[config.mk]
export PLATFORM = asap7
export DESIGN_NAME = hex_scan_driver
export DESIGN_NICKNAME = d
export VERILOG_FILES = /design/src/rtl/hex_scan_driver.sv
export SDC_FILE = /design/constraint.sdc
export NUM_CORES = 1
export LEC_CHECK = 0
export ABC_AREA = 1
export BUFFER_PORTS_ARGS = -buffer_cell BUFx4_ASAP7_75t_R
export CORE_UTILIZATION = 50
export CORNER = WC
export DETAILED_ROUTE_END_ITERATION = 8
export PLACE_DENSITY = 0.71
export SETUP_SLACK_MARGIN = 10.0
export SYNTH_ARGS = -nofsm -noshare
export SYNTH_HDL_FRONTEND = slang
export SYNTH_SLANG_ARGS = --single-unit
export TNS_END_PERCENT = 10
[constraint.sdc]
# times in ps, capacitances in fF
create_clock -name i_clk -period 695 [get_ports i_clk]
set_input_delay 139 -clock i_clk [delete_from_list [all_inputs] [get_ports i_clk]]
set_output_delay 139 -clock i_clk [all_outputs]
set_load 5 [all_outputs]
[src/rtl/hex_scan_driver.sv]
// Eight-digit multiplexed hex display scanner with a double-buffered value register.
// New writes wait in a pending buffer and only reach the display at a frame boundary.
module hex_scan_driver #(
  parameter int unsigned SCAN_DIV = 50000
) (
  input  logic        i_clk,
  input  logic        i_reset,
  input  logic        i_wr_en,
  input  logic [31:0] i_wr_data,
  input  logic [3:0]  i_wr_be,
  input  logic        i_lz_en,
  output logic        o_wr_ready,
  output logic [31:0] o_value,
  output logic [3:0]  o_nibble,
  output logic [7:0]  o_digit_an,
  output logic        o_blank
);

  localparam int CW = (SCAN_DIV > 1) ? $clog2(SCAN_DIV) : 1;
  localparam logic [CW-1:0] CNT_MAX = CW'(SCAN_DIV - 1);

  logic [CW-1:0] count;
  logic [2:0]    idx, idx_nxt;
  logic [31:0]   disp_reg, pending, disp_nxt, pend_nxt;
  logic          pend_valid, lz_q, pv_nxt, lz_nxt;
  logic          tick, frame_end, wr_acc;

  function automatic logic [31:0] merge_bytes(input logic [31:0] base,
                                              input logic [31:0] data,
                                              input logic [3:0]  be);
    logic [31:0] r;
    r = base;
    for (int b = 0; b < 4; b++)
      if (be[b]) r[8*b +: 8] = data[8*b +: 8];
    return r;
  endfunction

  function automatic logic [3:0] digit_of(input logic [31:0] v, input logic [2:0] k);
    return v[4*k +: 4];
  endfunction

  function automatic logic blank_of(input logic [31:0] v, input logic [2:0] k,
                                    input logic lz);
    logic [31:0] upper;
    upper = v >> {k, 2'b00};
    return lz && (k != 3'd0) && (upper == 32'd0);
  endfunction

  // Next-state: a boundary clear of pend_valid wins over a write accepted in the same cycle.
  always_comb begin
    tick      = (count == CNT_MAX);
    frame_end = tick && (idx == 3'd7);
    wr_acc    = i_wr_en && !pend_valid;
    pend_nxt  = wr_acc ? merge_bytes(disp_reg, i_wr_data, i_wr_be) : pending;
    pv_nxt    = pend_valid | wr_acc;
    disp_nxt  = disp_reg;
    lz_nxt    = lz_q;
    if (frame_end) begin
      if (pend_valid) disp_nxt = pending;
      pv_nxt = 1'b0;
      lz_nxt = i_lz_en;
    end
    idx_nxt = tick ? idx + 3'd1 : idx;
  end

  // Outputs are registered from next-state so they always track the current state.
  always_ff @(posedge i_clk) begin
    if (i_reset) begin
      count      <= '0;
      idx        <= 3'd0;
      disp_reg   <= 32'd0;
      pending    <= 32'd0;
      pend_valid <= 1'b0;
      lz_q       <= 1'b0;
      o_wr_ready <= 1'b1;
      o_value    <= 32'd0;
      o_nibble   <= 4'd0;
      o_digit_an <= 8'hFE;
      o_blank    <= 1'b0;
    end else begin
      count      <= tick ? '0 : count + CW'(1);
      idx        <= idx_nxt;
      disp_reg   <= disp_nxt;
      pending    <= pend_nxt;
      pend_valid <= pv_nxt;
      lz_q       <= lz_nxt;
      o_wr_ready <= ~pv_nxt;
      o_value    <= disp_nxt;
      o_nibble   <= digit_of(disp_nxt, idx_nxt);
      o_digit_an <= ~(8'h01 << idx_nxt);
      o_blank    <= blank_of(disp_nxt, idx_nxt, lz_nxt);
    end
  end

endmodule

# After elaboration in Yosys (flattened, before gate mapping)
# Cells that the tools add are included.
[op_classes] addsub=2 n_mux=9 bitwise=3 shift=3 n_reduce_logical=8 n_eq_ne=2
[ops] operator="2-to-1 mux 32 bit" n=2
[ops] operator="zero test 32 bit" n=1
[ops] operator="2-to-1 mux 8 bit" n=4
[ops] operator="indexed part select 32 x 6 -> 4 bit" n=1
[ops] operator=">> shifter 32 x 5 -> 32 bit" n=1
[ops] operator="adder 16 x 1 -> 16 bit, second input constant" n=1
[ops] operator="== test 16 bit, second input constant" n=1
[ops] operator="NOT 8 bit" n=1
[ops] operator="<< shifter 1 x 3 -> 8 bit, first input constant" n=1
[ops] operator="logical AND 1 bit" n=4
[ops] operator="adder 3 x 1 -> 3 bit, second input constant" n=1
[ops] operator="== test 3 bit, second input constant" n=1
[ops] operator="2-to-1 mux 3 bit" n=1
[ops] operator="nonzero test 3 bit" n=1
[ops] operator="2-to-1 mux 1 bit" n=2
[ops] operator="OR reduction 2 bit" n=1
[ops] operator="zero test 1 bit" n=1
[ops] operator="NOT 1 bit" n=1
[ops] operator="OR 1 bit" n=1
[word_totals] in_bits=40 ff_bits=99

# Longest topological paths before layout
# Gate-level depths: netlist of the first run.
[logic_depth] ltp_word=6 depth_mapped=18 ltp_nobuf=16

# Worst setup path before layout of the first run
# No wires, ideal clock.
[synth_path] path_type="register -> register" from="register count[6]" to="register o_blank" period_less_slack_ps=572.4 stages_incl_launch_ff=18 n_path_buf=1 arrival_time_ps=543.9 setup_ps=28.5 slack_ps=122.6 required_time_ps=666.5 path_cell_list="DFFHQNx1 -> INVx1 -> NAND2x1 -> NOR2x1 -> NAND2x2 -> NOR2x2 -> NAND2x2 -> BUFx6f -> NOR2x1 -> NOR2x2 -> OAI21x1 -> NOR2x1 -> NAND2x1 -> AOI21x1 -> NAND2x1 -> NOR2x1 -> NAND2x2 -> NOR2x2"
[synth_between] elab_chain_len=6
[synth_lines] item="from (decl)" line_no="22" text="logic [CW-1:0] count;"
[synth_lines] item="from (signal assigned)" line_no="81" text="count <= tick ? '0 : count + CW'(1);"
[synth_lines] item="== test 16 bit *" line_no="51" text="tick = (count == CNT_MAX);"
[synth_lines] item="logical AND 1 bit" line_no="52" text="frame_end = tick && (idx == 3'd7);"
[synth_lines] item="2-to-1 mux 32 bit" line_no="58" text="if (frame_end) begin"
[synth_lines] item=">> shifter 32 x 5 -> 32 bit" line_no="45" text="upper = v >> {k, 2'b00};"
[synth_lines] item="zero test 32 bit" line_no="46" text="return lz && (k != 3'd0) && (upper == 32'd0);"
[synth_lines] item="logical AND 1 bit *" line_no="46"
[synth_lines] item="to (signal assigned)" line_no="91" text="o_blank <= blank_of(disp_nxt, idx_nxt, lz_nxt);"
[synth_lines] item="to (decl)" line_no="16" text="output logic o_blank"
# Mark *: on every way between the ends. The rest lies on a longest branch, timed or not.
# A chain may end at the register's enable or synchronous reset.

# Final worst setup path of the first run
[layout_path] from="register idx[0]" to="register o_blank"
[layout_between] elab_chain_len=6
[layout_lines] item="from (decl)" line_no="23" text="logic [2:0] idx, idx_nxt;"
[layout_lines] item="from (signal assigned)" line_no="82" text="idx <= idx_nxt;"
[layout_lines] item="branches (longest 5 deep; another with adder 3 x 1 -> 3 bit)"
[layout_lines] item="logical AND 1 bit *" line_no="46"
# Every way passes the cells marked *.

==> results of run 1 <==
## repair_timing
item	in CTS	in global routing
hold endpoints to repair	0	0
setup buffers	0	7
setup endpoints to repair	0	1
hold buffers	0	0
## synth_stat cells (2+ instances only)
library cell,count,share of area
AND2x2,41,0.036
AND2x4,2,0.0029
AND3x1,17,0.015
AND4x1,13,0.013
AO21x1,17,0.015
AOI211x1,32,0.056
AOI21x1,53,0.061
BUFx12f,2,0.0052
BUFx2,40,0.029
BUFx3,8,0.0070
BUFx6f,4,0.0058
DFFHQNx1,99,0.29
INVx1,84,0.037
NAND2x1,133,0.12
NAND2x2,10,0.014
NAND3x1,11,0.018
NOR2x1,96,0.083
NOR2x2,11,0.016
NOR3x1,12,0.019
OA211x2,33,0.038
OA21x2,40,0.041
OAI21x1,62,0.072
OR3x1,6,0.0052
OR4x1,2,0.0020
XOR2x2,2,0.0032
## report_power, final
part | total [mW] | switching [mW] | leakage (nW) | internal [mW]
Clock | 0.0777 | 0.0461 | 30.4 | 0.0316
Combinational | 0.0269 | 0.0137 | 1290 | 0.0120
Sequential | 0.139 | 0.00251 | 265 | 0.136
Total | 0.244 | 0.0623 | 1590 | 0.180
## metrics by stage
stage | total power [mW] | instance area (um2) | setup slack (ps) | utilization
finish | 0.2436 | 112.3 | 47.14 | 0.5653
global route | 0.2502 | 112.3 | 19.06 | 0.5653
CTS | 0.2449 | 111.7 | 38.04 | 0.5622
detailed placement | 0.1716 | 109.7 | 46.41 | 0.5524
global placement | 0.1717 | 109.7 | 55.64 | 0.5524
floorplan | 0.1654 | 100.6 | 122.6 | -
## routing by layer
metal	track usage	part of all wire	vias up
M1	-	-	2886
M2	0.2312	0.42	3853
M3	0.1916	0.49	310
M4	0.02062	0.064	58
M5	0.02249	0.025	0
M6	0	0	0
M7	0	0	-
## kinds of logic after synthesis
family,Yosys count,share of synthesized area
AND/OR/NAND/NOR,355,0.3407
AO/OA/AOI/OAI,237,0.2825
flip-flops,99,0.2868
buffers and inverters,140,0.08518
XOR/XNOR,3,0.004781
## area by class of cell
cell class | instances | area share
timing repair buffer | 116 | 0.1019
clock inverter | 3 | 0.004934
multi-input combinational | 595 | 0.5629
tap | 104 | 0.02701
inverter | 85 | 0.03337
sequential | 99 | 0.2574
clock buffer | 12 | 0.01247
## final timing paths
check        cells past startpoint           to  slack (ps)
min                              1  pending[19]          83
max                             15      o_blank          47
min reg2reg                      1  pending[19]          83
max reg2reg                     15      o_blank          47
## cells in the final DEF, fill, tap and decap left out
master	count
AOI21x1	53
AO21x1	17
NOR2x1	96
BUFx4	94
BUFx2	23
NOR2x2	11
BUFx10	2
OAI21x1	62
AND3x1	17
OR4x1	2
AOI211x1	32
NOR3x1	12
NAND2x1	133
AND4x1	13
INVx6	2
OR3x1	6
BUFx6f	6
CKINVDCx5p33	1
NAND3x1	11
AND2x2	41
OR2x2	1
AND2x4	2
OA211x2	33
INVx2	2
DFFHQNx1	98
BUFx5	1
OA21x2	40
INVx1	83
NAND2x2	10
DFFHQNx3	1
XNOR2x2	1
BUFx3	2
XOR2x2	2
==> flow_metrics.py, run 1 <==
metrics = {
    "grt": {
        "grt_usage": 0.09593,
        "grt_pass1_wl_mm": 3.260,
        "grt_pass1_vias": 6510,
        "gr-total-overflow": 0,
        "grt_max_degree": 67,
    },
    "worst_setup_path": {
        "cp-start-kind": "flip-flop",
        "crit_path_end_kind": "flip-flop",
        "required_ps": 791,
        "crit_chain": "NOR2x1 -> AND2x2 -> INVx1 -> BUFx2 -> NOR2x1 -> AOI21x1 -> BUFx2 -> AO21x1 -> NOR2x1 -> NAND2x1 -> NAND2x1 -> NAND2x1 -> NOR2x1 -> NAND2x2 -> NOR2x2",
        "path_buf_inv": 3,
        "critPathKind": "flip-flop to flip-flop",
        "cp.arrival_ps": 744,
        "crit_family": "simple AND/OR/NAND/NOR gates",
        "cp_slowest_stage_delay_ps": 115,
        "critPathSlowestCell": "DFFHQNx1",
        "rr_startpoint": "idx[0]",
        "critPathLaunch": "idx[0]",
        "cpMostUsedCell": "NOR2x1",
        "crit_fanout": 11,
    },
    "die": {
        "io_pins": 86,
        "num_rows": 52,
        "initial_utilization": 0.5067,
        "die_h_um": 16.19,
        "die_x_um": 16.19,
        "core_area_um2": 198.6,
        "dieArea_um2": 262.0,
    },
    "detailed_routing": {
        "wl_m3_um": 998,
        "postRouteAntennaNets": 0,
        "first_pass_iters": 3,
        "wl_m2_um": 863,
        "routed_via_density": 7.009,
        "wirelength_mm": 2.045,
        "remaining_drc_errors": 0,
        "wl_m4_um": 130,
        "first_iter_violations": 78,
        "via_count": 7107,
        "avgRoutedWirePerCell_um": 2.017,
    },
    "logic_synthesis": {
        "yosysSeqAreaShare": 0.2868,
        "syn_area_um2": 100.6,
        "yosysWarningCount": 1,
        "ys_seq_elements": 99,
        "synthCells": 834,
        "dominantRegCellSynth": "DFFHQNx1",
        "syn_avg_cell_area_um2": 0.1207,
        "synth_cell_types": 29,
        "synthesis.nets": 874,
        "ys_async_sr_fraction": 0,
    },
    "worst_hold_path": {
        "hold_start": "pending[19]",
        "hold_path_class": "flip-flop to flip-flop",
    },
    "placed_design": {
        "io_buffers": 85,
        "hpwl_mm": 1.552,
        "place_congestion": 0.5884,
        "placedCellCount": 992,
    },
    "sta": {
        "min_period_over_period": 0.9322,
        "setup_violations": 0,
        "tightest_slew_ps": 234.2,
        "slew_headroom": 0.2681,
        "fin_setup_tns_ps": 0,
        "fin_skew_ps": 8.440,
        "slew_violations": 0,
        "hold-worst-slack_ps": 83.48,
        "hold_violations": 0,
        "rsz0062_at_grt": "no",
        "period_minus_slack_ps": 647.9,
        "timing.fmax_mhz": 1544,
    },
    "clock_tree": {
        "cts_made_buffers": 9,
        "cts_resized": 0,
        "cts_sinks": 99,
        "cts_tree": "done",
        "clock_path_buffers": 2,
        "clk_latency_ps": 99,
        "htree_levels": 3,
        "cts.clk_slew.worst_paths_ps": 44,
        "cts_root_buf": "BUFx4",
    },
    "power_and_ir_drop": {
        "power_density_nw_per_um2": 2169,
        "leakagePower_nw": 1589,
        "ir_drop_v": 0.0009476,
    },
    "job": {
        "cap_violations": 0,
    },
    "cells_and_area": {
        "drive_above_1_share": 0.3022,
        "ff_latch_area_um2": 28.90,
        "layoutNonFillerInstCount": 1014,
        "syn2layout_area_growth_pct": 11.56,
        "nFillCells": 1076,
        "layout.nets": 946,
        "n_antenna_cell": 0,
        "multi_input_area_um2": 63.20,
    },
    "status": {
        "status": "finished, final reports clean",
    },
}
No activity file was read; power rests on OpenSTA's default activity.
==> inputs of run 2 (changes only) <==
--- a/config.mk
+++ b/config.mk
@@ -7,10 +7,12 @@
 export LEC_CHECK = 0
 export ABC_AREA = 1
 export BUFFER_PORTS_ARGS = -buffer_cell BUFx4_ASAP7_75t_R
-export CORE_UTILIZATION = 50
+export CELL_PAD_IN_SITES_DETAIL_PLACEMENT = 0
+export CELL_PAD_IN_SITES_GLOBAL_PLACEMENT = 1
+export CORE_UTILIZATION = 47
 export CORNER = WC
 export DETAILED_ROUTE_END_ITERATION = 8
-export PLACE_DENSITY = 0.71
+export PLACE_DENSITY_LB_ADDON = 0.1
 export SETUP_SLACK_MARGIN = 10.0
 export SYNTH_ARGS = -nofsm -noshare
 export SYNTH_HDL_FRONTEND = slang
==> flow_metrics.py, run 2 (synthesis gave the netlist of run 1 again) <==
metrics = {
    "sta": {
        "setup_violations": 0,
        "period_minus_slack_ps": 652.2,
        "rsz0062_at_grt": "no",
        "fin_skew_ps": 8.265,
        "slew_headroom": 0.3325,
        "fin_setup_tns_ps": 0,
        "tightest_slew_ps": 213.6,
        "min_period_over_period": 0.9384,
        "hold_violations": 0,
        "timing.fmax_mhz": 1533,
        "slew_violations": 0,
        "hold-worst-slack_ps": 84.12,
    },
    "placed_design": {
        "hpwl_mm": 1.689,
        "post_dp_cell_area_um2": 109.9,
        "io_buffers": 85,
        "place_congestion": 0.5765,
        "placedCellCount": 994,
    },
    "grt": {
        "grt_pass1_wl_mm": 3.504,
        "grt_usage": 0.09684,
        "gr-total-overflow": 0,
        "grt_max_degree": 35,
        "grt_pass1_vias": 6869,
    },
    "worst_setup_path": {
        "reg2reg_to": "o_blank",
        "critPathSlowestCell": "DFFHQNx1",
        "crit_family": "simple AND/OR/NAND/NOR gates",
        "cp_slowest_stage_delay_ps": 116,
        "required_ps": 796,
        "path_depth": 16,
        "cp-start-kind": "flip-flop",
        "crit_path_end_kind": "flip-flop",
        "path_buf_inv": 2,
        "critPathKind": "flip-flop to flip-flop",
        "cp.arrival_ps": 753,
        "reg2reg_slack_ps": 43,
        "rr_startpoint": "count[12]",
        "crit_fanout": 9,
        "reg2reg_depth": 16,
        "crit_chain": "INVx1 -> NOR2x1 -> NAND2x1 -> NOR2x1 -> NAND3x1 -> BUFx6f -> NOR2x1 -> AOI21x1 -> AND2x2 -> OAI21x1 -> NAND2x1 -> NAND2x1 -> NAND2x1 -> NOR2x1 -> NAND2x2 -> NOR2x2",
    },
    "die": {
        "num_rows": 53,
        "core_area_um2": 208.6,
        "die_h_um": 16.63,
        "initial_utilization": 0.4824,
        "io_pins": 86,
        "die_x_um": 16.63,
        "dieArea_um2": 276.7,
    },
    "job": {
        "cap_violations": 0,
    },
    "clock_tree": {
        "cts_tree": "done",
        "hold_buffers": 0,
        "clock_path_buffers": 2,
        "cts_root_buf": "BUFx4",
        "clk_latency_ps": 100,
        "cts_sinks": 99,
        "cts_made_buffers": 9,
        "cts.clk_slew.worst_paths_ps": 47,
        "htree_levels": 3,
    },
    "power_and_ir_drop": {
        "p_total_mw": 0.2531,
        "power_density_nw_per_um2": 2249,
        "ir_drop_v": 0.0009770,
        "leakagePower_nw": 1583,
    },
    "detailed_routing": {
        "first_iter_violations": 88,
        "avgRoutedWirePerCell_um": 2.155,
        "remaining_drc_errors": 0,
        "wirelength_mm": 2.177,
        "routed_via_density": 7.087,
        "postRouteAntennaNets": 0,
        "via_count": 7158,
        "first_pass_iters": 4,
    },
    "worst_hold_path": {
        "min_path_cells": 1,
        "hold_start": "pending[16]",
        "hold_path_class": "flip-flop to flip-flop",
        "worstHoldEndpoint": "pending[16]",
    },
    "status": {
        "status": "finished, final reports clean",
    },
    "cells_and_area": {
        "syn2layout_area_growth_pct": 11.84,
        "fin_area_um2": 112.6,
        "final_cell_mix": "133 x NAND2x1, 98 x DFFHQNx1, 96 x NOR2x1",
        "mostFrequentLayoutCell": "NAND2x1",
        "layout.nets": 939,
        "n_antenna_cell": 0,
        "drive_above_1_share": 0.2976,
        "layoutNonFillerInstCount": 1010,
        "nFillCells": 1146,
    },
}
==> run 2: layer usage <==
metal,share of wire,wire (um),vias up,track usage
M7,0,0,-,0
M6,0,0,0,0
M5,0.025,54,0,0.02408
M4,0.062,134,63,0.01710
M3,0.50,1096,303,0.2023
M2,0.41,892,3919,0.2250
M1,-,-,2873,-
==> run 2: report_power, final <==
part	total, mW	switching [mW]	internal, mW
registers	0.139	0.00284	0.136
logic	0.0270	0.0137	0.0120
clock network	0.0868	0.0511	0.0357
==> run 2: stage by stage <==
step / setup slack, ps / util
3_3_place_gp: 39.38 / 0.5266
2_1_floorplan: 122.6 / -
4_1_cts: 35.47 / 0.5394
3_5_place_dp: 41.08 / 0.5266
6_report: 42.81 / 0.5395
5_1_grt: 10.41 / 0.5395
==> run 2: final cells by class <==
cell class / instances / area, um2 / share of cell area
Clock buffer: 11 / 1.429 / 0.01269
Clock inverter: 5 / 1.239 / 0.01101
Inverter: 85 / 3.747 / 0.03329
Multi-Input combinational cell: 595 / 63.20 / 0.5615
Sequential cell: 99 / 28.90 / 0.2567
Tap cell: 106 / 3.091 / 0.02746
Timing Repair Buffer: 109 / 10.95 / 0.09728
==> run 2: repair_timing <==
| action | 4_1_cts | 5_1_grt |
|---|---|---|
| setup endpoints to repair | 0 | 1 |
| resized for setup | 0 | 1 |
| setup buffers | 0 | 0 |
==> run 2: worst max path at each step <==
stage | slack, ps | start | to
2_1_floorplan | 123 | count[6] | o_blank
3_3_place_gp | 39 | count[6] | o_blank
3_5_place_dp | 41 | count[6] | o_blank
4_1_cts | 35 | count[6] | o_blank
5_1_grt | 10 | count[4] | o_blank
6_report | 43 | count[12] | o_blank
